Note: the PDK is modified. The flow below ran on ASAP7 with modified .lib files, in which the cells' delays, pin capacitances and power were randomly rescaled. The results are therefore not those of the original ASAP7. The other PDK files (.lef, .gds, wire RC) are unchanged.

===== src/rtl/rx_eth_pkg.sv =====
// Shared definitions for the Ethernet receive chain: FSM encoding and UDP constants.
package rx_eth_pkg;

  typedef enum logic [1:0] {
    ST_IDLE,
    ST_HEADER,
    ST_DATA,
    ST_DROP
  } udp_state_t;

  localparam int         UDP_HDR_LEN  = 8;
  localparam logic [7:0] IP_PROTO_UDP = 8'd17;

endpackage


===== src/rtl/rx_udp.sv =====
// UDP receive stage: strips the 8-byte UDP header, filters on protocol and
// destination port, trims Ethernet padding via the UDP Length field and forwards
// the payload through a single output register.
module rx_udp
  import rx_eth_pkg::*;
#(
  parameter logic [15:0] LOCAL_PORT  = 16'd8080,
  parameter bit          PORT_FILTER = 1'b1
) (
  input  logic        s_axis_aclk,
  input  logic        s_axis_areset,
  input  logic        udp_enable,
  input  logic [7:0]  IP_Protocol,
  input  logic [7:0]  s_axis_tdata,
  input  logic        s_axis_tvalid,
  output logic        s_axis_tready,
  input  logic        s_axis_tuser,
  input  logic        s_axis_tlast,
  output logic [7:0]  m_axis_tdata,
  output logic        m_axis_tvalid,
  input  logic        m_axis_tready,
  output logic        m_axis_tuser,
  output logic        m_axis_tlast,
  output logic [15:0] UDP_SrcPort,
  output logic [15:0] UDP_DestPort,
  output logic [15:0] UDP_Len,
  output logic        udp_len_err,
  output logic        udp_drop
);

  udp_state_t  state, nstate;
  logic [2:0]  hdr_cnt;
  logic [15:0] pay_rem;
  logic [7:0]  proto_q;
  logic        first_q;

  logic [7:0]  m_dat;
  logic        m_vld, m_usr, m_lst;

  logic        bypass, rdy_int, beat;
  logic        hdr_start, to_data, load_out, out_last;
  logic        len_err_d, drop_d, filter_bad;

  // Bypass only engages from IDLE once the output register has drained, so a
  // pending payload byte is never overwritten by the pass-through path.
  assign bypass  = (state == ST_IDLE) & ~udp_enable & ~m_vld;
  assign rdy_int = (state == ST_DATA) ? (~m_vld | m_axis_tready) : 1'b1;
  assign beat    = s_axis_tvalid & rdy_int & ~bypass;

  assign s_axis_tready = bypass ? m_axis_tready : rdy_int;
  assign m_axis_tdata  = bypass ? s_axis_tdata  : m_dat;
  assign m_axis_tvalid = bypass ? s_axis_tvalid : m_vld;
  assign m_axis_tuser  = bypass ? s_axis_tuser  : m_usr;
  assign m_axis_tlast  = bypass ? s_axis_tlast  : m_lst;

  assign filter_bad = (proto_q != IP_PROTO_UDP) | (PORT_FILTER & (UDP_DestPort != LOCAL_PORT));

  // State register.
  always_ff @(posedge s_axis_aclk or posedge s_axis_areset) begin
    if (s_axis_areset) state <= ST_IDLE;
    else               state <= nstate;
  end

  // Next-state, pulse and datapath-strobe decode.
  always_comb begin
    nstate    = state;
    len_err_d = 1'b0;
    drop_d    = 1'b0;
    hdr_start = 1'b0;
    to_data   = 1'b0;
    load_out  = 1'b0;
    out_last  = 1'b0;
    case (state)
      ST_IDLE: begin
        if (beat && s_axis_tuser && udp_enable) begin
          if (s_axis_tlast) len_err_d = 1'b1;
          else begin
            nstate    = ST_HEADER;
            hdr_start = 1'b1;
          end
        end
      end
      ST_HEADER: begin
        if (beat) begin
          if (hdr_cnt == 3'd7) begin
            // A tlast here ends the frame cleanly: only the filter and length
            // rules apply, and we return to IDLE instead of DROP/DATA.
            nstate = s_axis_tlast ? ST_IDLE : ST_DROP;
            if (filter_bad)                         drop_d    = 1'b1;
            else if (UDP_Len < 16'(UDP_HDR_LEN))    len_err_d = 1'b1;
            else if (UDP_Len != 16'(UDP_HDR_LEN) && !s_axis_tlast) begin
              nstate  = ST_DATA;
              to_data = 1'b1;
            end
          end else if (s_axis_tlast) begin
            len_err_d = 1'b1;
            nstate    = ST_IDLE;
          end
        end
      end
      ST_DATA: begin
        if (beat) begin
          load_out = 1'b1;
          out_last = (pay_rem == 16'd1) | s_axis_tlast;
          if (s_axis_tlast) begin
            nstate    = ST_IDLE;
            len_err_d = (pay_rem != 16'd1);
          end else if (pay_rem == 16'd1) begin
            nstate = ST_DROP;
          end
        end
      end
      ST_DROP: begin
        if (beat && s_axis_tlast) nstate = ST_IDLE;
      end
      default: nstate = ST_IDLE;
    endcase
  end

  // Header capture, payload counters and status pulses.
  always_ff @(posedge s_axis_aclk or posedge s_axis_areset) begin
    if (s_axis_areset) begin
      hdr_cnt      <= '0;
      pay_rem      <= '0;
      proto_q      <= '0;
      first_q      <= 1'b0;
      UDP_SrcPort  <= '0;
      UDP_DestPort <= '0;
      UDP_Len      <= '0;
      udp_len_err  <= 1'b0;
      udp_drop     <= 1'b0;
    end else begin
      udp_len_err <= len_err_d;
      udp_drop    <= drop_d;
      if (hdr_start) begin
        hdr_cnt           <= 3'd1;
        proto_q           <= IP_Protocol;
        UDP_SrcPort[15:8] <= s_axis_tdata;
      end
      if (state == ST_HEADER && beat) begin
        hdr_cnt <= hdr_cnt + 3'd1;
        case (hdr_cnt)
          3'd1: UDP_SrcPort[7:0]   <= s_axis_tdata;
          3'd2: UDP_DestPort[15:8] <= s_axis_tdata;
          3'd3: UDP_DestPort[7:0]  <= s_axis_tdata;
          3'd4: UDP_Len[15:8]      <= s_axis_tdata;
          3'd5: UDP_Len[7:0]       <= s_axis_tdata;
          default: ;
        endcase
      end
      if (to_data) begin
        pay_rem <= UDP_Len - 16'(UDP_HDR_LEN);
        first_q <= 1'b1;
      end else if (load_out) begin
        pay_rem <= pay_rem - 16'd1;
        first_q <= 1'b0;
      end
    end
  end

  // Output register: holds a beat until the consumer takes it.
  always_ff @(posedge s_axis_aclk or posedge s_axis_areset) begin
    if (s_axis_areset) begin
      m_vld <= 1'b0;
      m_dat <= '0;
      m_usr <= 1'b0;
      m_lst <= 1'b0;
    end else if (load_out) begin
      m_vld <= 1'b1;
      m_dat <= s_axis_tdata;
      m_usr <= first_q;
      m_lst <= out_last;
    end else if (m_axis_tready) begin
      m_vld <= 1'b0;
    end
  end

endmodule


===== config.mk =====
export PLATFORM = asap7
export DESIGN_NAME = rx_udp
export DESIGN_NICKNAME = d
export VERILOG_FILES = /design/src/rtl/rx_eth_pkg.sv /design/src/rtl/rx_udp.sv
export SDC_FILE = /design/constraint.sdc
export NUM_CORES = 1
export LEC_CHECK = 0
export BUFFER_PORTS_ARGS = -buffer_cell BUFx2_ASAP7_75t_R
export CAP_MARGIN = 10
export CORE_UTILIZATION = 26
export CORNER = WC
export DETAILED_ROUTE_END_ITERATION = 6
export SLEW_MARGIN = 15
export SYNTH_ARGS = -nofsm -noshare
export SYNTH_HDL_FRONTEND = slang
export SYNTH_SLANG_ARGS = --single-unit
export WC_NLDM_LIB_FILES = /design/modified/asap7sc7p5t_AO_RVT_SS_nldm_211120.lib /design/modified/asap7sc7p5t_INVBUF_RVT_SS_nldm_220122.lib /design/modified/asap7sc7p5t_OA_RVT_SS_nldm_211120.lib /design/modified/asap7sc7p5t_SIMPLE_RVT_SS_nldm_211120.lib /design/modified/asap7sc7p5t_SEQ_RVT_SS_nldm_220123.lib

===== constraint.sdc =====
# times in ps, capacitances in fF
create_clock -name s_axis_aclk -period 460 [get_ports s_axis_aclk]
set_clock_uncertainty 20 [all_clocks]
set_input_delay 23 -clock s_axis_aclk [delete_from_list [all_inputs] [get_ports s_axis_aclk]]
set_output_delay 23 -clock s_axis_aclk [all_outputs]
set_load 3 [all_outputs]

===== asap7_excerpts/config.mk =====
# From asap7/config.mk (excerpt)
# A value set with ?= is a default, which the design's own settings replace.
export DONT_USE_CELLS          = *x1p*_ASAP7* *xp*_ASAP7*
export DONT_USE_CELLS          += SDF* ICG*
export IO_PLACER_H             ?= M4
export IO_PLACER_V             ?= M5
export PLACE_DENSITY ?= 0.60
export MIN_ROUTING_LAYER       ?= M2
export MIN_CLK_ROUTING_LAYER   ?= M4
export MAX_ROUTING_LAYER       ?= M7

===== asap7_excerpts/tech.lef =====
# From asap7/lef/asap7_tech_1x_201209.lef (excerpt)
LAYER M2
  TYPE ROUTING ;
  DIRECTION HORIZONTAL ;
  WIDTH 0.018 ;
  PITCH 0.045 0.036 ;
END M2
LAYER M3
  TYPE ROUTING ;
  DIRECTION VERTICAL ;
  PITCH 0.036 ;
  WIDTH 0.018 ;
END M3
LAYER M4
  TYPE ROUTING ;
  DIRECTION HORIZONTAL ;
  PITCH 0.048 ;
  WIDTH 0.024 ;
END M4
LAYER M5
  TYPE ROUTING ;
  DIRECTION VERTICAL ;
  PITCH 0.048 ;
  WIDTH 0.024 ;
END M5
LAYER M6
  TYPE ROUTING ;
  DIRECTION HORIZONTAL ;
  PITCH 0.064 ;
  WIDTH 0.032 ;
END M6
LAYER M7
  TYPE ROUTING ;
  DIRECTION VERTICAL ;
  PITCH 0.064 ;
  WIDTH 0.032 ;
  TYPE ROUTING ;
  DIRECTION VERTICAL ;
END M7
# From asap7/lef/asap7sc7p5t_28_R_1x_220121a.lef (excerpt)
SITE asap7sc7p5t
  CLASS CORE ;
  SIZE 0.054 BY 0.270 ;
END asap7sc7p5t

===== asap7_excerpts/setRC.tcl =====
# From asap7/setRC.tcl (excerpt)
# kohm/um and fF/um, for estimates until the routed wires are extracted.
set_layer_rc -layer M2 -resistance 4.62311E-02 -capacitance 1.84542E-01
set_layer_rc -layer M3 -resistance 3.63251E-02 -capacitance 1.53955E-01
set_layer_rc -layer M4 -resistance 2.03083E-02 -capacitance 1.89434E-01
set_layer_rc -layer M5 -resistance 1.93005E-02 -capacitance 1.71593E-01
set_layer_rc -layer M6 -resistance 1.18619E-02 -capacitance 1.76146E-01
set_layer_rc -layer M7 -resistance 1.25311E-02 -capacitance 1.47030E-01
set_wire_rc -signal -resistance 3.23151E-02 -capacitance 1.73323E-01
set_wire_rc -clock -resistance 5.13971E-02 -capacitance 1.44549E-01

===== asap7_excerpts/modified/cells.lib =====
/* modified .lib (not the original values) */
/* Excerpt of the modified library that the flow read. Cells: for some kinds of gate, the type with
   the most total area after synthesis of run 1. It also covers part of the worst setup path after
   layout of run 1. Delay tables are given for some arcs of that path, cut to the rows and columns
   near its slews and loads. Of an arc's conditions, only those that set its delay on the path are
   kept. The other tables are samples, cut to their first index points. Units and nominal
   conditions, the same in each file, are given once. Everything else is left out. */
/* /design/modified/asap7sc7p5t_AO_RVT_SS_nldm_211120.lib (modified) */
library (asap7sc7p5t_AO_RVT_SS_nldm_211120) {
  delay_model : table_lookup;
  capacitive_load_unit (1,ff);
  leakage_power_unit : "1pW";
  time_unit : "1ps";
  voltage_unit : "1V";
  nom_voltage : 0.63;
  lu_table_template (delay_template_7x7_x1) {
    variable_1 : input_net_transition;
    variable_2 : total_output_net_capacitance;
  }
  cell (AO21x1_ASAP7_75t_R) {
    area : 0.08748;
    leakage_power () {
      value : 1292.41;
    }
    pin (Y) {
      direction : output;
      function : "(A1 * A2) + (B)";
      max_capacitance : 46.08;
      timing () {
        related_pin : "A1";
        timing_sense : positive_unate;
        timing_type : combinational;
        cell_rise (delay_template_7x7_x1) {
          index_1 ("5, 10, 20");
          index_2 ("0.72, 1.44, 2.88");
          values ( \
            "23.0586, 27.9653, 37.0054", \
            "24.2386, 29.1482, 38.1869", \
            "26.5208, 31.3984, 40.4401" \
          );
        }
      }
    }
    pin (A1) {
      direction : input;
      capacitance : 0.514506;
    }
    pin (A2) {
      direction : input;
      capacitance : 0.528252;
    }
    pin (B) {
      direction : input;
      capacitance : 0.529141;
    }
  }
}
/* /design/modified/asap7sc7p5t_INVBUF_RVT_SS_nldm_220122.lib (modified) */
library (asap7sc7p5t_INVBUF_RVT_SS_nldm_211120) {
  lu_table_template (delay_template_7x7_x1) {
    variable_1 : input_net_transition;
    variable_2 : total_output_net_capacitance;
  }
  cell (BUFx2_ASAP7_75t_R) {
    area : 0.0729;
    leakage_power () {
      value : 905.232;
    }
    pin (Y) {
      direction : output;
      function : "A";
      max_capacitance : 92.16;
      timing () {
        related_pin : "A";
        timing_sense : positive_unate;
        timing_type : combinational;
        cell_rise (delay_template_7x7_x1) {
          index_1 ("5, 10");
          index_2 ("1.44, 2.88, 5.76, 11.52");
          values ( \
            "24.8952, 30.2989, 40.1527, 59.2083", \
            "26.8303, 32.2581, 42.0105, 61.1495" \
          );
        }
      }
    }
    pin (A) {
      direction : input;
      capacitance : 0.44572;
    }
  }
  cell (BUFx4f_ASAP7_75t_R) {
    area : 0.11664;
    pin (Y) {
      direction : output;
      function : "A";
      max_capacitance : 184.32;
      timing () {
        related_pin : "A";
        timing_sense : positive_unate;
        timing_type : combinational;
        cell_fall (delay_template_7x7_x1) {
          index_1 ("40, 80");
          index_2 ("5.76, 11.52, 23.04");
          values ( \
            "43.855, 51.819, 66.3992", \
            "54.8469, 63.0792, 77.9518" \
          );
        }
      }
    }
    pin (A) {
      direction : input;
      capacitance : 0.834779;
    }
  }
  cell (INVx1_ASAP7_75t_R) {
    area : 0.04374;
    leakage_power () {
      value : 530.369;
    }
    pin (Y) {
      direction : output;
      function : "!A";
      max_capacitance : 46.08;
      timing () {
        related_pin : "A";
        timing_sense : negative_unate;
        timing_type : combinational;
        cell_rise (delay_template_7x7_x1) {
          index_1 ("5, 10, 20");
          index_2 ("0.72, 1.44");
          values ( \
            "6.35906, 9.35891", \
            "7.49152, 10.5121", \
            "9.7344, 12.8184" \
          );
        }
      }
    }
    pin (A) {
      direction : input;
      capacitance : 0.567191;
    }
  }
}
/* /design/modified/asap7sc7p5t_OA_RVT_SS_nldm_211120.lib (modified) */
library (asap7sc7p5t_OA_RVT_SS_nldm_211120) {
  lu_table_template (delay_template_7x7_x1) {
    variable_1 : input_net_transition;
    variable_2 : total_output_net_capacitance;
  }
  power_lut_template (power_template_7x7_x1) {
    variable_1 : input_transition_time;
    variable_2 : total_output_net_capacitance;
  }
  cell (OA21x2_ASAP7_75t_R) {
    area : 0.10206;
    leakage_power () {
      value : 2296.03;
    }
    pin (Y) {
      direction : output;
      function : "(A1 * B) + (A2 * B)";
      max_capacitance : 92.16;
      timing () {
        related_pin : "B";
        timing_sense : positive_unate;
        timing_type : combinational;
        when : "(A1 * !A2)";
        cell_rise (delay_template_7x7_x1) {
          index_1 ("20, 40");
          index_2 ("1.44, 2.88");
          values ( \
            "19.3809, 22.5675", \
            "22.1031, 25.2878" \
          );
        }
      }
      internal_power () {
        related_pin : "B";
        when : "(!A1 * A2)";
        rise_power (power_template_7x7_x1) {
          index_1 ("5, 10, 20");
          index_2 ("1.44, 2.88, 5.76");
          values ( \
            "0.1115, 0.116398, 0.120961", \
            "0.10994, 0.114665, 0.119307", \
            "0.107305, 0.111584, 0.11622" \
          );
        }
      }
    }
    pin (A1) {
      direction : input;
      capacitance : 0.389884;
    }
    pin (A2) {
      direction : input;
      capacitance : 0.412622;
    }
    pin (B) {
      direction : input;
      capacitance : 0.404022;
    }
  }
}
/* /design/modified/asap7sc7p5t_SIMPLE_RVT_SS_nldm_211120.lib (modified) */
library (asap7sc7p5t_SIMPLE_RVT_SS_nldm_211120) {
  lu_table_template (delay_template_7x7_x1) {
    variable_1 : input_net_transition;
    variable_2 : total_output_net_capacitance;
  }
  power_lut_template (power_template_7x7_x1) {
    variable_1 : input_transition_time;
    variable_2 : total_output_net_capacitance;
  }
  cell (AND3x1_ASAP7_75t_R) {
    area : 0.08748;
    leakage_power () {
      value : 1522.88;
    }
    pin (Y) {
      direction : output;
      function : "(A * B * C)";
      max_capacitance : 46.08;
      timing () {
        related_pin : "A";
        timing_sense : positive_unate;
        timing_type : combinational;
        cell_rise (delay_template_7x7_x1) {
          index_1 ("5, 10, 20");
          index_2 ("0.72, 1.44, 2.88");
          values ( \
            "30.7448, 36.3378, 46.0407", \
            "31.9054, 37.4653, 47.196", \
            "34.5656, 40.1419, 49.8657" \
          );
        }
      }
    }
    pin (A) {
      direction : input;
      capacitance : 0.384068;
    }
    pin (B) {
      direction : input;
      capacitance : 0.357793;
    }
    pin (C) {
      direction : input;
      capacitance : 0.35724;
    }
  }
  cell (NAND2x1_ASAP7_75t_R) {
    area : 0.08748;
    leakage_power () {
      value : 489.552;
    }
    pin (Y) {
      direction : output;
      function : "(!A) + (!B)";
      max_capacitance : 46.08;
      timing () {
        related_pin : "B";
        timing_sense : negative_unate;
        timing_type : combinational;
        cell_rise (delay_template_7x7_x1) {
          index_1 ("40, 80");
          index_2 ("0.72, 1.44, 2.88");
          values ( \
            "21.7192, 27.6244, 36.8691", \
            "28.9267, 36.9535, 49.468" \
          );
        }
        cell_fall (delay_template_7x7_x1) {
          index_1 ("40, 80");
          index_2 ("0.72, 1.44");
          values ( \
            "16.5649, 21.3008", \
            "21.2042, 27.7008" \
          );
        }
      }
      internal_power () {
        related_pin : "B";
        rise_power (power_template_7x7_x1) {
          index_1 ("5, 10");
          index_2 ("0.72, 1.44, 2.88");
          values ( \
            "0.0851587, 0.0878224, 0.08976", \
            "0.0816613, 0.0849965, 0.0873065" \
          );
        }
      }
    }
    pin (A) {
      direction : input;
      capacitance : 0.832409;
    }
    pin (B) {
      direction : input;
      capacitance : 0.832;
    }
  }
  cell (NOR2x1_ASAP7_75t_R) {
    area : 0.08748;
    leakage_power () {
      value : 879.144;
    }
    pin (Y) {
      direction : output;
      function : "(!A * !B)";
      max_capacitance : 46.08;
      timing () {
        related_pin : "A";
        timing_sense : negative_unate;
        timing_type : combinational;
        cell_rise (delay_template_7x7_x1) {
          index_1 ("5, 10, 20");
          index_2 ("0.72, 1.44, 2.88");
          values ( \
            "11.9924, 15.9915, 23.9024", \
            "13.396, 17.4248, 25.3682", \
            "15.8259, 19.8847, 27.8765" \
          );
        }
      }
    }
    pin (A) {
      direction : input;
      capacitance : 0.846185;
    }
    pin (B) {
      direction : input;
      capacitance : 0.860089;
    }
  }
  cell (OR3x1_ASAP7_75t_R) {
    area : 0.08748;
    leakage_power () {
      value : 961.392;
    }
    pin (Y) {
      direction : output;
      function : "(A) + (B) + (C)";
      max_capacitance : 46.08;
      timing () {
        related_pin : "C";
        timing_sense : positive_unate;
        timing_type : combinational;
        cell_fall (delay_template_7x7_x1) {
          index_1 ("20, 40");
          index_2 ("2.88, 5.76");
          values ( \
            "62.6644, 78.6096", \
            "66.4077, 82.3922" \
          );
        }
      }
    }
    pin (A) {
      direction : input;
      capacitance : 0.576638;
    }
    pin (B) {
      direction : input;
      capacitance : 0.536448;
    }
    pin (C) {
      direction : input;
      capacitance : 0.536995;
    }
  }
  cell (TIEHIx1_ASAP7_75t_R) {
    area : 0.04374;
    leakage_power () {
      value : 0.722253;
    }
    pin (H) {
      direction : output;
      function : "1";
    }
  }
  cell (XNOR2x2_ASAP7_75t_R) {
    area : 0.16038;
    leakage_power () {
      value : 3050.36;
    }
    pin (Y) {
      direction : output;
      function : "(A * B) + (!A * !B)";
      max_capacitance : 92.16;
      timing () {
        related_pin : "A";
        timing_sense : positive_unate;
        timing_type : combinational;
        when : "B";
        cell_rise (delay_template_7x7_x1) {
          index_1 ("5, 10");
          index_2 ("1.44, 2.88, 5.76");
          values ( \
            "18.3688, 21.7587, 27.616", \
            "19.1311, 22.5222, 28.3801" \
          );
        }
      }
    }
    pin (A) {
      direction : input;
      capacitance : 0.839038;
    }
    pin (B) {
      direction : input;
      capacitance : 0.798676;
    }
  }
}
/* /design/modified/asap7sc7p5t_SEQ_RVT_SS_nldm_220123.lib (modified) */
library (asap7sc7p5t_SEQ_RVT_SS_nldm_220123) {
  lu_table_template (delay_template_7x7) {
    variable_1 : input_net_transition;
    variable_2 : total_output_net_capacitance;
  }
  power_lut_template (passive_power_template_7x1) {
    variable_1 : input_transition_time;
  }
  cell (DFFASRHQNx1_ASAP7_75t_R) {
    area : 0.37908;
    leakage_power () {
      value : 3323.64;
    }
    pin (QN) {
      direction : output;
      function : "IQN";
      max_capacitance : 46.08;
      timing () {
        related_pin : "CLK";
        timing_sense : non_unate;
        timing_type : rising_edge;
        cell_rise (delay_template_7x7) {
          index_1 ("20, 40, 80");
          index_2 ("2.88, 5.76, 11.52");
          values ( \
            "56.4328, 68.7054, 90.0411", \
            "60.2382, 72.5153, 93.885", \
            "66.2343, 78.5114, 99.8756" \
          );
        }
      }
    }
    pin (CLK) {
      direction : input;
      capacitance : 0.412283;
      internal_power () {
        when : "(!D * !RESETN * !SETN * !QN)";
        rise_power (passive_power_template_7x1) {
          index_1 ("5, 10, 20");
          values ( \
            "0.165569, 0.164343, 0.162401" \
          );
        }
      }
    }
    pin (D) {
      direction : input;
      capacitance : 0.50142;
    }
    pin (RESETN) {
      direction : input;
      capacitance : 0.668824;
    }
    pin (SETN) {
      direction : input;
      capacitance : 0.975089;
    }
    ff (IQN,IQNN) {
      clear : "!SETN";
      clocked_on : "CLK";
      next_state : "!D";
      preset : "!RESETN";
    }
  }
}

The following results are with the modified .lib, not the original.
The excerpt's cells in the synthesized netlist of run 1
{ "synth_cells_by_type": {"columns": ["lib_cell", "count", "total_area_um2"], "rows": [
  ["DFFASRHQNx1", 91, 34.496],
  ["OA21x2", 82, 8.369],
  ["NAND2x1", 79, 6.911],
  ["BUFx2", 92, 6.707],
  ["INVx1", 70, 3.062],
  ["AND3x1", 28, 2.449],
  ["AO21x1", 25, 2.187],
  ["NOR2x1", 17, 1.487],
  ["OR3x1", 13, 1.137],
  ["XNOR2x2", 7, 1.123],
  ["BUFx4f", 2, 0.233],
  ["TIEHIx1", 1, 0.044],
  ["other types (27)", 112, 12.539],
  ["all cells", 619, 80.744]
]} }

Slew, load and delay along the final worst setup path of run 1
Extracted parasitics: loads include the wires, and delays are computed at the effective capacitance, not at the whole load.
{ "layout_path_start": {"path_kind": "reg2out", "launch_clock_arrival_ps": 95.4} }
{ "layout_path_arcs": {"columns": ["lib_cell", "pins", "edges", "input_wire_delay_ps", "input_slew_ps", "fanout", "load_fF", "cell_delay_ps", "t_out_ps"], "rows": [
  ["DFFASRHQNx1", "CLK->QN", "rise->rise", 0.0, 41.5, 8, 5.25, 70.1, 165.5],
  ["NAND2x1", "B->Y", "rise->fall", 1.1, 53.7, 2, 1.40, 23.1, 189.7],
  ["OR3x1", "C->Y", "fall->fall", 0.2, 25.9, 5, 3.64, 67.8, 257.7],
  ["BUFx4f", "A->Y", "fall->fall", 0.3, 50.4, 18, 15.55, 56.0, 314.0],
  ["NAND2x1", "B->Y", "fall->rise", 8.6, 58.2, 1, 0.52, 23.1, 345.7],
  ["OA21x2", "B->Y", "rise->rise", 0.0, 24.7, 1, 0.87, 18.7, 364.5],
  ["BUFx2", "A->Y", "rise->rise", 0.1, 9.2, 1, 3.24, 33.0, 397.7]
]} }
{ "layout_capture": {"t_arrival_ps": 397.9, "required_time_ps": 417.0, "slack_ps": 19.1} }

The following results are with the modified .lib, not the original.
==> results of run 1 <==
layout by cell type (no fill, tap or decap), types with 3 or more instances in the layout:
master / n
TIEHIx1: 91
XNOR2x2: 7
OA211x2: 4
BUFx2: 137
AO221x1: 5
AO21x1: 25
AND2x2: 14
OAI21x1: 4
OR3x2: 3
OR4x1: 3
NAND2x1: 79
AND5x1: 7
AO21x2: 4
NOR2x1: 17
AND3x1: 28
INVx1: 69
OA21x2: 82
AOI21x1: 8
AND4x1: 17
DFFASRHQNx1: 91
BUFx4f: 4
BUFx4: 9
AO32x1: 4
OR2x2: 6
BUFx3: 22
OR3x1: 13
worst reg2reg max path, stage by stage, from the launching register on:
cell	delay [ps]
DFFASRHQNx1	70
BUFx3	42
INVx2	13
AND3x2	48
NAND2x2	20
OR5x1	124
BUFx3	63
AO21x2	40
power groups by stage:
| stage | Combinational (uW) | Clock, uW | Sequential (uW) |
|---|---|---|---|
| global route | 355 | 110 | 282 |
| CTS | 334 | 105 | 277 |
| floorplan | 301 | 0 | 271 |
| global placement | 318 | 0 | 281 |
| detailed placement | 320 | 0 | 280 |
| finish | 333 | 102 | 276 |
per-layer routing:
metal  part of all wire (%)  vias to the layer above  wire [microns]  GRT usage [%]
M1                        -                     2191               -              -
M2                       40                     3276             750           14.1
M3                       49                      309             903           11.8
M4                      7.9                       64             147           1.49
M5                      3.2                        0              60           1.79
M6                        0                        0               0              0
M7                        0                        -               0              0
layout make-up:
| cell class | instances | area [sq um] | share of cell area, % |
|---|---|---|---|
| multi-input combinational | 346 | 34.5 | 36.7 |
| clock buffer | 12 | 1.27 | 1.35 |
| timing repair buffer | 162 | 12.3 | 13.1 |
| inverter | 72 | 3.21 | 3.42 |
| tie | 91 | 3.98 | 4.24 |
| clock inverter | 4 | 0.379 | 0.404 |
| sequential | 91 | 34.5 | 36.8 |
| tap | 128 | 3.73 | 3.98 |
stage by stage:
step                cells  area [sq um]  setup slack, ps  total power [uW]  hold slack, ps
global route          906          93.9             3.20               746          0.0148
detailed placement    834          88.1             41.6               600            29.1
floorplan             709          84.7             65.9               572            26.8
finish                906          93.9             19.1               711            4.57
CTS                   902          93.5             6.68               715            1.03
global placement      834          88.1             43.9               599            28.7
cell families (layout without fill, tap and decap cells):
kind of cell    Yosys count  after routing  share of synthesized area, %
simple gates            197            197                          22.8
buf+inv                 181            250                          14.5
flops                    91             91                          42.7
xor+xnor                  7              7                          1.39
other cells               1             91                        0.0542
compound gates          142            142                          18.5
sequential cells by signal, summed over array words and instances, names as in the netlist, 2 cells and up:
name and cells:
proto_q 8, UDP_Len 16, pay_rem 16, hdr_cnt 3, m_dat 8, UDP_DestPort 16, UDP_SrcPort 16, state 2
path summary, 6_finish.rpt:
kind	startpoint	slack (ps)	cells after the start	to
setup / recovery	state[1]	19	6	m_axis_tdata[0]
hold / removal	s_axis_tdata[1]	5	4	UDP_SrcPort[1]
setup reg to reg	state[0]	19	7	pay_rem[9]
hold reg to reg	first_q	28	1	first_q
max in group asynchronous	s_axis_areset	274	6	UDP_SrcPort[2]
min in group asynchronous	s_axis_areset	21	5	proto_q[0]
what timing repair did:
item / 4_1_cts / 5_1_grt
endpoints found under the hold margin: 107 / 2
setup endpoints to repair: 0 / 9
setup buffers: 0 / 3
gates resized for setup: 0 / 1
hold buffers: 52 / 1
==> out/metrics.yaml, run 1 <==
setup_path:
  cpPeakStageDelay_ps: 70
  cp.required_ps: 417
  critPathSlowestCell: "DFFASRHQNx1"
  startpoint_type: "flip-flop"
  end_kind: "output pin"
  arrival_ps: 398
  path_cells: "NAND2x1 -> OR3x1 -> BUFx4f -> NAND2x1 -> OA21x2 -> BUFx2"
  cp_num_buf_inv: 2
  cpMostUsedCell: "NAND2x1"
  worstSetupPathType: "flip-flop to output pin"
  cp_max_fo: 18
  cpLargestDelayFamily: "simple AND/OR/NAND/NOR gates"
power:
  p_comb_share_pct: 46.9
  leakage_uw: 0.703
  internal-power_uw: 417
  p_seq_share_pct: 38.8
  ir_worst_vdd_v: 0.00163
  clkPwrFrac_pct: 14.4
  switching_share_pct: 41.3
  switching_power_uw: 294
  p_per_area_nw_per_um2: 7580
sta:
  fmax_mhz: 2270
  rsz0062_at_grt: "no"
  fin_tns_setup_ps: 0
  post-route-period-util_pct: 95.9
  slew-limit-headroom_pct: 41.8
  period_minus_slack_ps: 441
  tightest_slew_ps: 186
  setup_viol: 0
  final_hold_viol_count: 0
  final-max-slew-violation-count: 0
yosys:
  ys.flop_type: "DFFASRHQNx1"
  syn_inst: 619
  yosys_warnings: 1
  syn_avg_cell_area_sq_um: 0.130
  synth_common_cells: "BUFx2 (92), DFFASRHQNx1 (91), OA21x2 (82), NAND2x1 (79), INVx1 (70)"
  ys_ff_latch: 91
  ys_types: 39
  synth_area_leaders: "DFFASRHQNx1 (43%), OA21x2 (10%), NAND2x1 (8.6%), BUFx2 (8.3%), INVx1 (3.8%)"
  synth_top_area_share_pct: 42.7
  syn_area_sq_um: 80.7
  synth-seq-area-share_pct: 42.7
  yosys.area.top_type: "DFFASRHQNx1"
  yosysMostFrequentCell: "BUFx2"
  async_flop_share_pct: 100
routing:
  wl_per_cell_microns: 2.05
  vias: 5840
  drt-pass1-iter-count: 4
  drt_wl_total_mm: 1.86
  post-route-drc-count: 0
  drtAntennaViolNets: 0
  drtIter0Drc: 174
  viasPerCell: 6.45
place:
  dpl.hpwl_mm: 1.31
  io_buffers: 84
  gp_congestion: 0.564
cells_and_area:
  drive_gt1_share_pct: 39.7
  nets: 796
  diodes: 0
  post-route-util_pct: 31.0
  fillers: 1461
  area_delta_synth_final_pct: 16.3
grt:
  grt_pass1_wl_mm: 2.91
  grt_pass1_vias: 5353
  grt_usage_pct: 5.98
  grt_max_degree: 35
  overflow: 0
die:
  ios: 85
  die_area_sq_um: 385
  start_util_pct: 26.6
  design.core.area_sq_um: 303
  rows: 64
  die_h_microns: 19.6
  die_x_microns: 19.6
cts:
  cts_buffers: 9
  clk_pin_slew_ps: 42
  clk_latency_ps: 97
  cts_tree: "done"
  clockBufferDepth: 2
  htree_levels: 3
  cts_root_buffer: "BUFx4"
  clock_sinks: 91
worst_hold_path:
  min_path_type: "input pin to flip-flop"
outcome:
  status: "completed"
run:
  max_cap_viol_count: 0
No activity file was read; power rests on OpenSTA's default activity.
==> run 2: changes to the inputs <==
PLACE_DENSITY_LB_ADDON = 0.3   (was default)
The following results are with the modified .lib, not the original.
==> run 2 against run 1 <==
Net effect:
- sequential share of layout area barely moved
- first-iteration DRC count fell by 43%
- routed wire length rose by 0.11%
- critical path type is now flip-flop to flip-flop
- critical endpoint is now UDP_SrcPort[2]
- highest routed layer unchanged
==> out/metrics.yaml, run 2 (same netlist as run 1, synthesis figures left out) <==
place:
  dpl.hpwl_mm: 1.32
  gp_congestion: 0.557
  io_buffers: 84
outcome:
  status: "completed"
routing:
  m4_length_microns: 129
  drt_wl_total_mm: 1.86
  drt-pass1-iter-count: 4
  drtAntennaViolNets: 0
  wl_per_cell_microns: 2.06
  drtIter0Drc: 99
  m3WireLength_microns: 888
  post-route-drc-count: 0
  vias: 5766
  m2Wirelength_microns: 784
  viasPerCell: 6.38
die:
  start_util_pct: 26.6
  die_x_microns: 19.6
  die_area_sq_um: 385
  rows: 64
  design.core.area_sq_um: 303
  ios: 85
  die_h_microns: 19.6
cells_and_area:
  area_delta_synth_final_pct: 16.3
  diodes: 0
  fillers: 1476
  nets: 794
  final_common_cell: "BUFx2"
  layout_common_cells: "BUFx2 (141), DFFASRHQNx1 (91), TIEHIx1 (91)"
  drive_gt1_share_pct: 39.7
sta:
  fin_tns_setup_ps: 0
  fmax_mhz: 2260
  tightest_slew_ps: 192
  setup_viol: 0
  final_hold_viol_count: 0
  period_minus_slack_ps: 442
  rsz0062_at_grt: "no"
  slew-limit-headroom_pct: 40.0
  final-max-slew-violation-count: 0
  post-route-period-util_pct: 96.0
power:
  p_total_uw: 702
  leakage_uw: 0.701
  ir_worst_vdd_v: 0.00147
  p_per_area_nw_per_um2: 7470
grt:
  grt_pass1_vias: 5288
  grt_usage_pct: 5.95
  grt_max_degree: 50
  grt_pass1_wl_mm: 2.88
  overflow: 0
setup_path:
  worstSetupPathType: "flip-flop to flip-flop"
  end_kind: "flip-flop"
  path_cells: "BUFx6f -> INVx2 -> AND3x2 -> BUFx3 -> AND3x1 -> NAND2x1 -> OA21x2 -> BUFx2"
  cp.required_ps: 534
  r2r_slack_ps: 18
  startpoint_type: "flip-flop"
  arrival_ps: 516
  cpLargestDelayFamily: "simple AND/OR/NAND/NOR gates"
  cp_max_fo: 10
  cpPeakStageDelay_ps: 89
  critPathSlowestCell: "AND3x1"
  cp_num_buf_inv: 4
cts:
  clock_sinks: 91
  clk_pin_slew_ps: 44
  cts_tree: "done"
  clk_latency_ps: 97
  htree_levels: 3
  cts_root_buffer: "BUFx4"
  clockBufferDepth: 2
  cts_buffers: 9
run:
  max_cap_viol_count: 0
worst_hold_path:
  min_path_type: "input pin to flip-flop"
## run 2: changes by cell type in the layout (fill, tap and decap cells not counted)
cell          delta
BUFx6f           +3
INVx5            -1
INVx4            -1
BUFx3            -6
OR3x2            +1
INVx3            +2
BUFx2            +4
OR3x1            -1
BUFx4f           -4
CKINVDCx5p33     +1
## run 2: metal layers
metal / GRT usage, % / vias up / share of wire, %
M5: 1.76 / 0 / 3.3
M3: 11.7 / 307 / 48
M6: 0 / 0 / 0
M7: 0 / - / 0
M4: 1.37 / 63 / 6.9
M1: - / 2187 / -
M2: 14.2 / 3209 / 42
## run 2: repair_timing
action	CTS	global route
setup endpoints to repair	0	8
gates resized for setup	0	1
hold buffers	54	1
hold endpoints to repair	117	2
setup buffers	0	3
## run 2: power breakdown
group          internal (uW)  switching, uW
clock network           33.5           62.4
registers                216           59.6
logic                    160            170
total                    409            292
## run 2: cell type report
class	instances	area, sq um	area share, %
clock buffer	11	1.06	1.13
clock inverter	5	0.656	0.699
inverter	72	3.21	3.42
multi-input combinational	346	34.5	36.7
sequential	91	34.5	36.7
tap	128	3.73	3.98
tie	91	3.98	4.24
timing repair buffer	160	12.3	13.1
## run 2: worst register-to-register path, stage by stage (launching register included)
cell and delay, ps:
DFFASRHQNx1 76, BUFx6f 40, INVx2 12, AND3x2 45, BUFx3 42, AND3x1 90
NAND2x1 60, OA21x2 29, BUFx2 27
## run 2: worst paths after layout
kind | startpoint | endpoint | cells past startpoint
max reg2reg | state[0] | UDP_SrcPort[2] | 8
min in group asynchronous | s_axis_areset | proto_q[4] | 4
min reg2reg | first_q | first_q | 1
max | state[0] | UDP_SrcPort[2] | 8
max in group asynchronous | s_axis_areset | pay_rem[7] | 5
min | s_axis_tdata[6] | UDP_Len[6] | 4
## run 2: through the flow
stage | utilization [%] | hold WS, ps | setup slack (ps) | cell area [sq um] | std cells
6_report | 31.0 | 5.64 | 18.2 | 93.9 | 904
3_5_place_dp | 29.0 | 29.2 | 39.2 | 87.8 | 830
3_3_place_gp | 29.0 | 28.8 | 42.4 | 87.8 | 830
2_1_floorplan | - | 26.8 | 65.9 | 84.7 | 709
5_1_grt | 31.0 | 1.20 | 2.70 | 93.9 | 904
4_1_cts | 30.8 | 2.37 | 8.78 | 93.5 | 900
==> run 3: changes to the inputs <==
ABC_AREA = 1   (was default)
The following results are with the modified .lib, not the original.
==> run 3 against run 2 <==
Net effect:
- routed wire length grew 0.86%
- die area rose by 2.7%
- maximum frequency grew 0.92%
- clock power rose by 9%
- non-clock buffer count shrank 7
- critical path depth is the same
- global-route usage is essentially flat
- sequential cell count stayed put
- combinational power grew 18%
- first-iteration DRC count down 15%
- critical endpoint is now m_axis_tuser
- largest cell class is now multi-input gates
- highest routed layer unchanged
==> out/metrics.yaml, run 3 <==
outcome:
  status: "completed"
cells_and_area:
  nets: 864
  fin_area_sq_um: 99.1
  area_delta_synth_final_pct: 19.1
  seq_area_sq_um: 34.5
  post-route-util_pct: 31.7
  diodes: 0
  fillers: 1523
  stdcell_count: 976
  multi_input_area_sq_um: 37.4
  drive_gt1_share_pct: 29.7
  layout_common_cells: "BUFx2 (146), INVx1 (123), NAND2x1 (98)"
  final_common_cell: "BUFx2"
yosys:
  async_flop_share_pct: 100
  syn_inst: 647
  synth_common_cells: "INVx1 (124), NAND2x1 (98), DFFASRHQNx1 (91), OAI21x1 (65), NOR2x1 (59)"
  yosysMostFrequentCell: "INVx1"
  syn_avg_cell_area_sq_um: 0.129
  yosys_warnings: 1
  ys_types: 32
  synth_top_area_share_pct: 41.5
  syn_area_sq_um: 83.2
  ys_ff_latch: 91
  synth-seq-area-share_pct: 41.5
  ys.flop_type: "DFFASRHQNx1"
  synth_area_leaders: "DFFASRHQNx1 (41%), NAND2x1 (10%), OAI21x1 (9.1%), INVx1 (6.5%), NOR2x1 (6.2%)"
  yosys.area.top_type: "DFFASRHQNx1"
sta:
  setup_slack_ps: 22.2
  slew-limit-headroom_pct: 34.5
  final_hold_viol_count: 0
  post-route-period-util_pct: 95.2
  period_minus_slack_ps: 438
  fmax_mhz: 2280
  hold_slack_ps: 3.63
  tightest_slew_ps: 210
  setup_viol: 0
  final-max-slew-violation-count: 0
place:
  gp_congestion: 0.519
  dpl_worst_slack_ps: 89.8
  dp_cells: 896
  dpl.hpwl_mm: 1.30
  io_buffers: 84
  placed_cell_area_sq_um: 92.1
setup_path:
  r2r_end: "proto_q[1]"
  cp_max_fo: 20
  endpoint: "m_axis_tuser"
  worstSetupPathType: "flip-flop to output pin"
  r2r_slack_ps: 43
  arrival_ps: 395
  reg2regPathDepth: 12
  cp.required_ps: 417
  timing.rr.start: "state[0]"
  end_kind: "output pin"
  cp-startpoint: "state[0]"
  startpoint_type: "flip-flop"
power:
  leakage_uw: 0.682
  p_per_area_nw_per_um2: 8090
  ir_worst_vdd_v: 0.00182
routing:
  drtAntennaViolNets: 0
  wl_per_cell_microns: 1.93
  m4_length_microns: 100
  drt-pass1-iter-count: 3
  vias: 5664
  routed.top_layer: "M5"
  post-route-drc-count: 0
  m3WireLength_microns: 960
  drt_wl_total_mm: 1.88
  drtIter0Drc: 84
  m2Wirelength_microns: 744
  viasPerCell: 5.80
grt:
  overflow: 0
  grt_pass1_wl_mm: 2.86
  grt_usage_pct: 5.98
  grt_pass1_vias: 5266
  grt_max_degree: 63
cts:
  clockBufferDepth: 2
  cts_buffers: 9
  clk_pin_slew_ps: 45
  cts_root_buffer: "BUFx4"
  clock_sinks: 91
  cts_tree: "done"
  clk_latency_ps: 102
  htree_levels: 3
die:
  rows: 65
  design.core.area_sq_um: 313
  die_area_sq_um: 396
  ios: 85
  die_x_microns: 19.9
  start_util_pct: 26.6
  die_h_microns: 19.9
run:
  max_cap_viol_count: 0
worst_hold_path:
  min_path_type: "input pin to async pin"
run 3: logic make-up after synthesis:
| family | Yosys count | share of synthesized area [%] |
|---|---|---|
| buffers and inverters | 188 | 13.5 |
| other | 1 | 0.0526 |
| xor gates and xnor gates | 13 | 2.51 |
| DFF | 91 | 41.5 |
| and+or+nand+nor | 198 | 22.7 |
| AOI/OAI and AO/OA | 156 | 19.7 |
run 3: worst min path at each step:
stage	from	endpoint	slack (ps)	cells past startpoint
after floorplan	s_axis_tdata[2]	UDP_Len[10]	4	2
after global placement	pay_rem[13]	pay_rem[13]	22	1
after detailed placement	pay_rem[13]	pay_rem[13]	22	1
after CTS	s_axis_tdata[5]	UDP_SrcPort[13]	0.2	4
after global routing	s_axis_areset	m_dat[7]	5	4
final	s_axis_areset	m_dat[7]	4	4
run 3: cell type report:
| cell class | instances | area share [%] |
|---|---|---|
| clock buffers | 10 | 1.04 |
| repair buffers | 153 | 11.4 |
| inverters | 128 | 5.83 |
| clock inverters | 6 | 1.28 |
| well taps | 130 | 3.83 |
| multi-input cells | 367 | 37.7 |
| flip-flops and latches | 91 | 34.8 |
| tie cells | 91 | 4.02 |
run 3: per-layer routing:
metal / up-vias / track usage, %
M6: 0 / 0
M2: 3144 / 13.0
M3: 214 / 12.6
M5: 0 / 1.75
M7: - / 0
M1: 2239 / -
M4: 67 / 1.62
run 3: per-stage QoR:
step,power (uW),setup TNS (ps)
detailed placement,687,0
global route,842,-1.01
global placement,686,0
floorplan,645,0
finish,801,0
CTS,808,0
run 3: critical path, cell delays in order, from the launching register on:
cell and delay [ps]:
DFFASRHQNx1 68, INVx3 15, NOR2x2 20, NAND2x2 17
NOR2x1 17, BUFx5 54, NOR2x1 26, AO21x1 36
BUFx2 38
run 3: timing repair:
| action | CTS | global route |
|---|---|---|
| gates resized for setup | 1 | 1 |
| setup endpoints to repair | 1 | 9 |
| hold endpoints to repair | 137 | 1 |
| hold buffers | 61 | 1 |
| setup buffers | 0 | 2 |
run 3: where the power goes:
part | switching, uW | total, uW | internal, uW | leakage [uW]
Combinational | 221 | 390 | 169 | 0.470
Sequential | 75.5 | 307 | 231 | 0.196
Clock | 69.9 | 105 | 34.9 | 0.0161
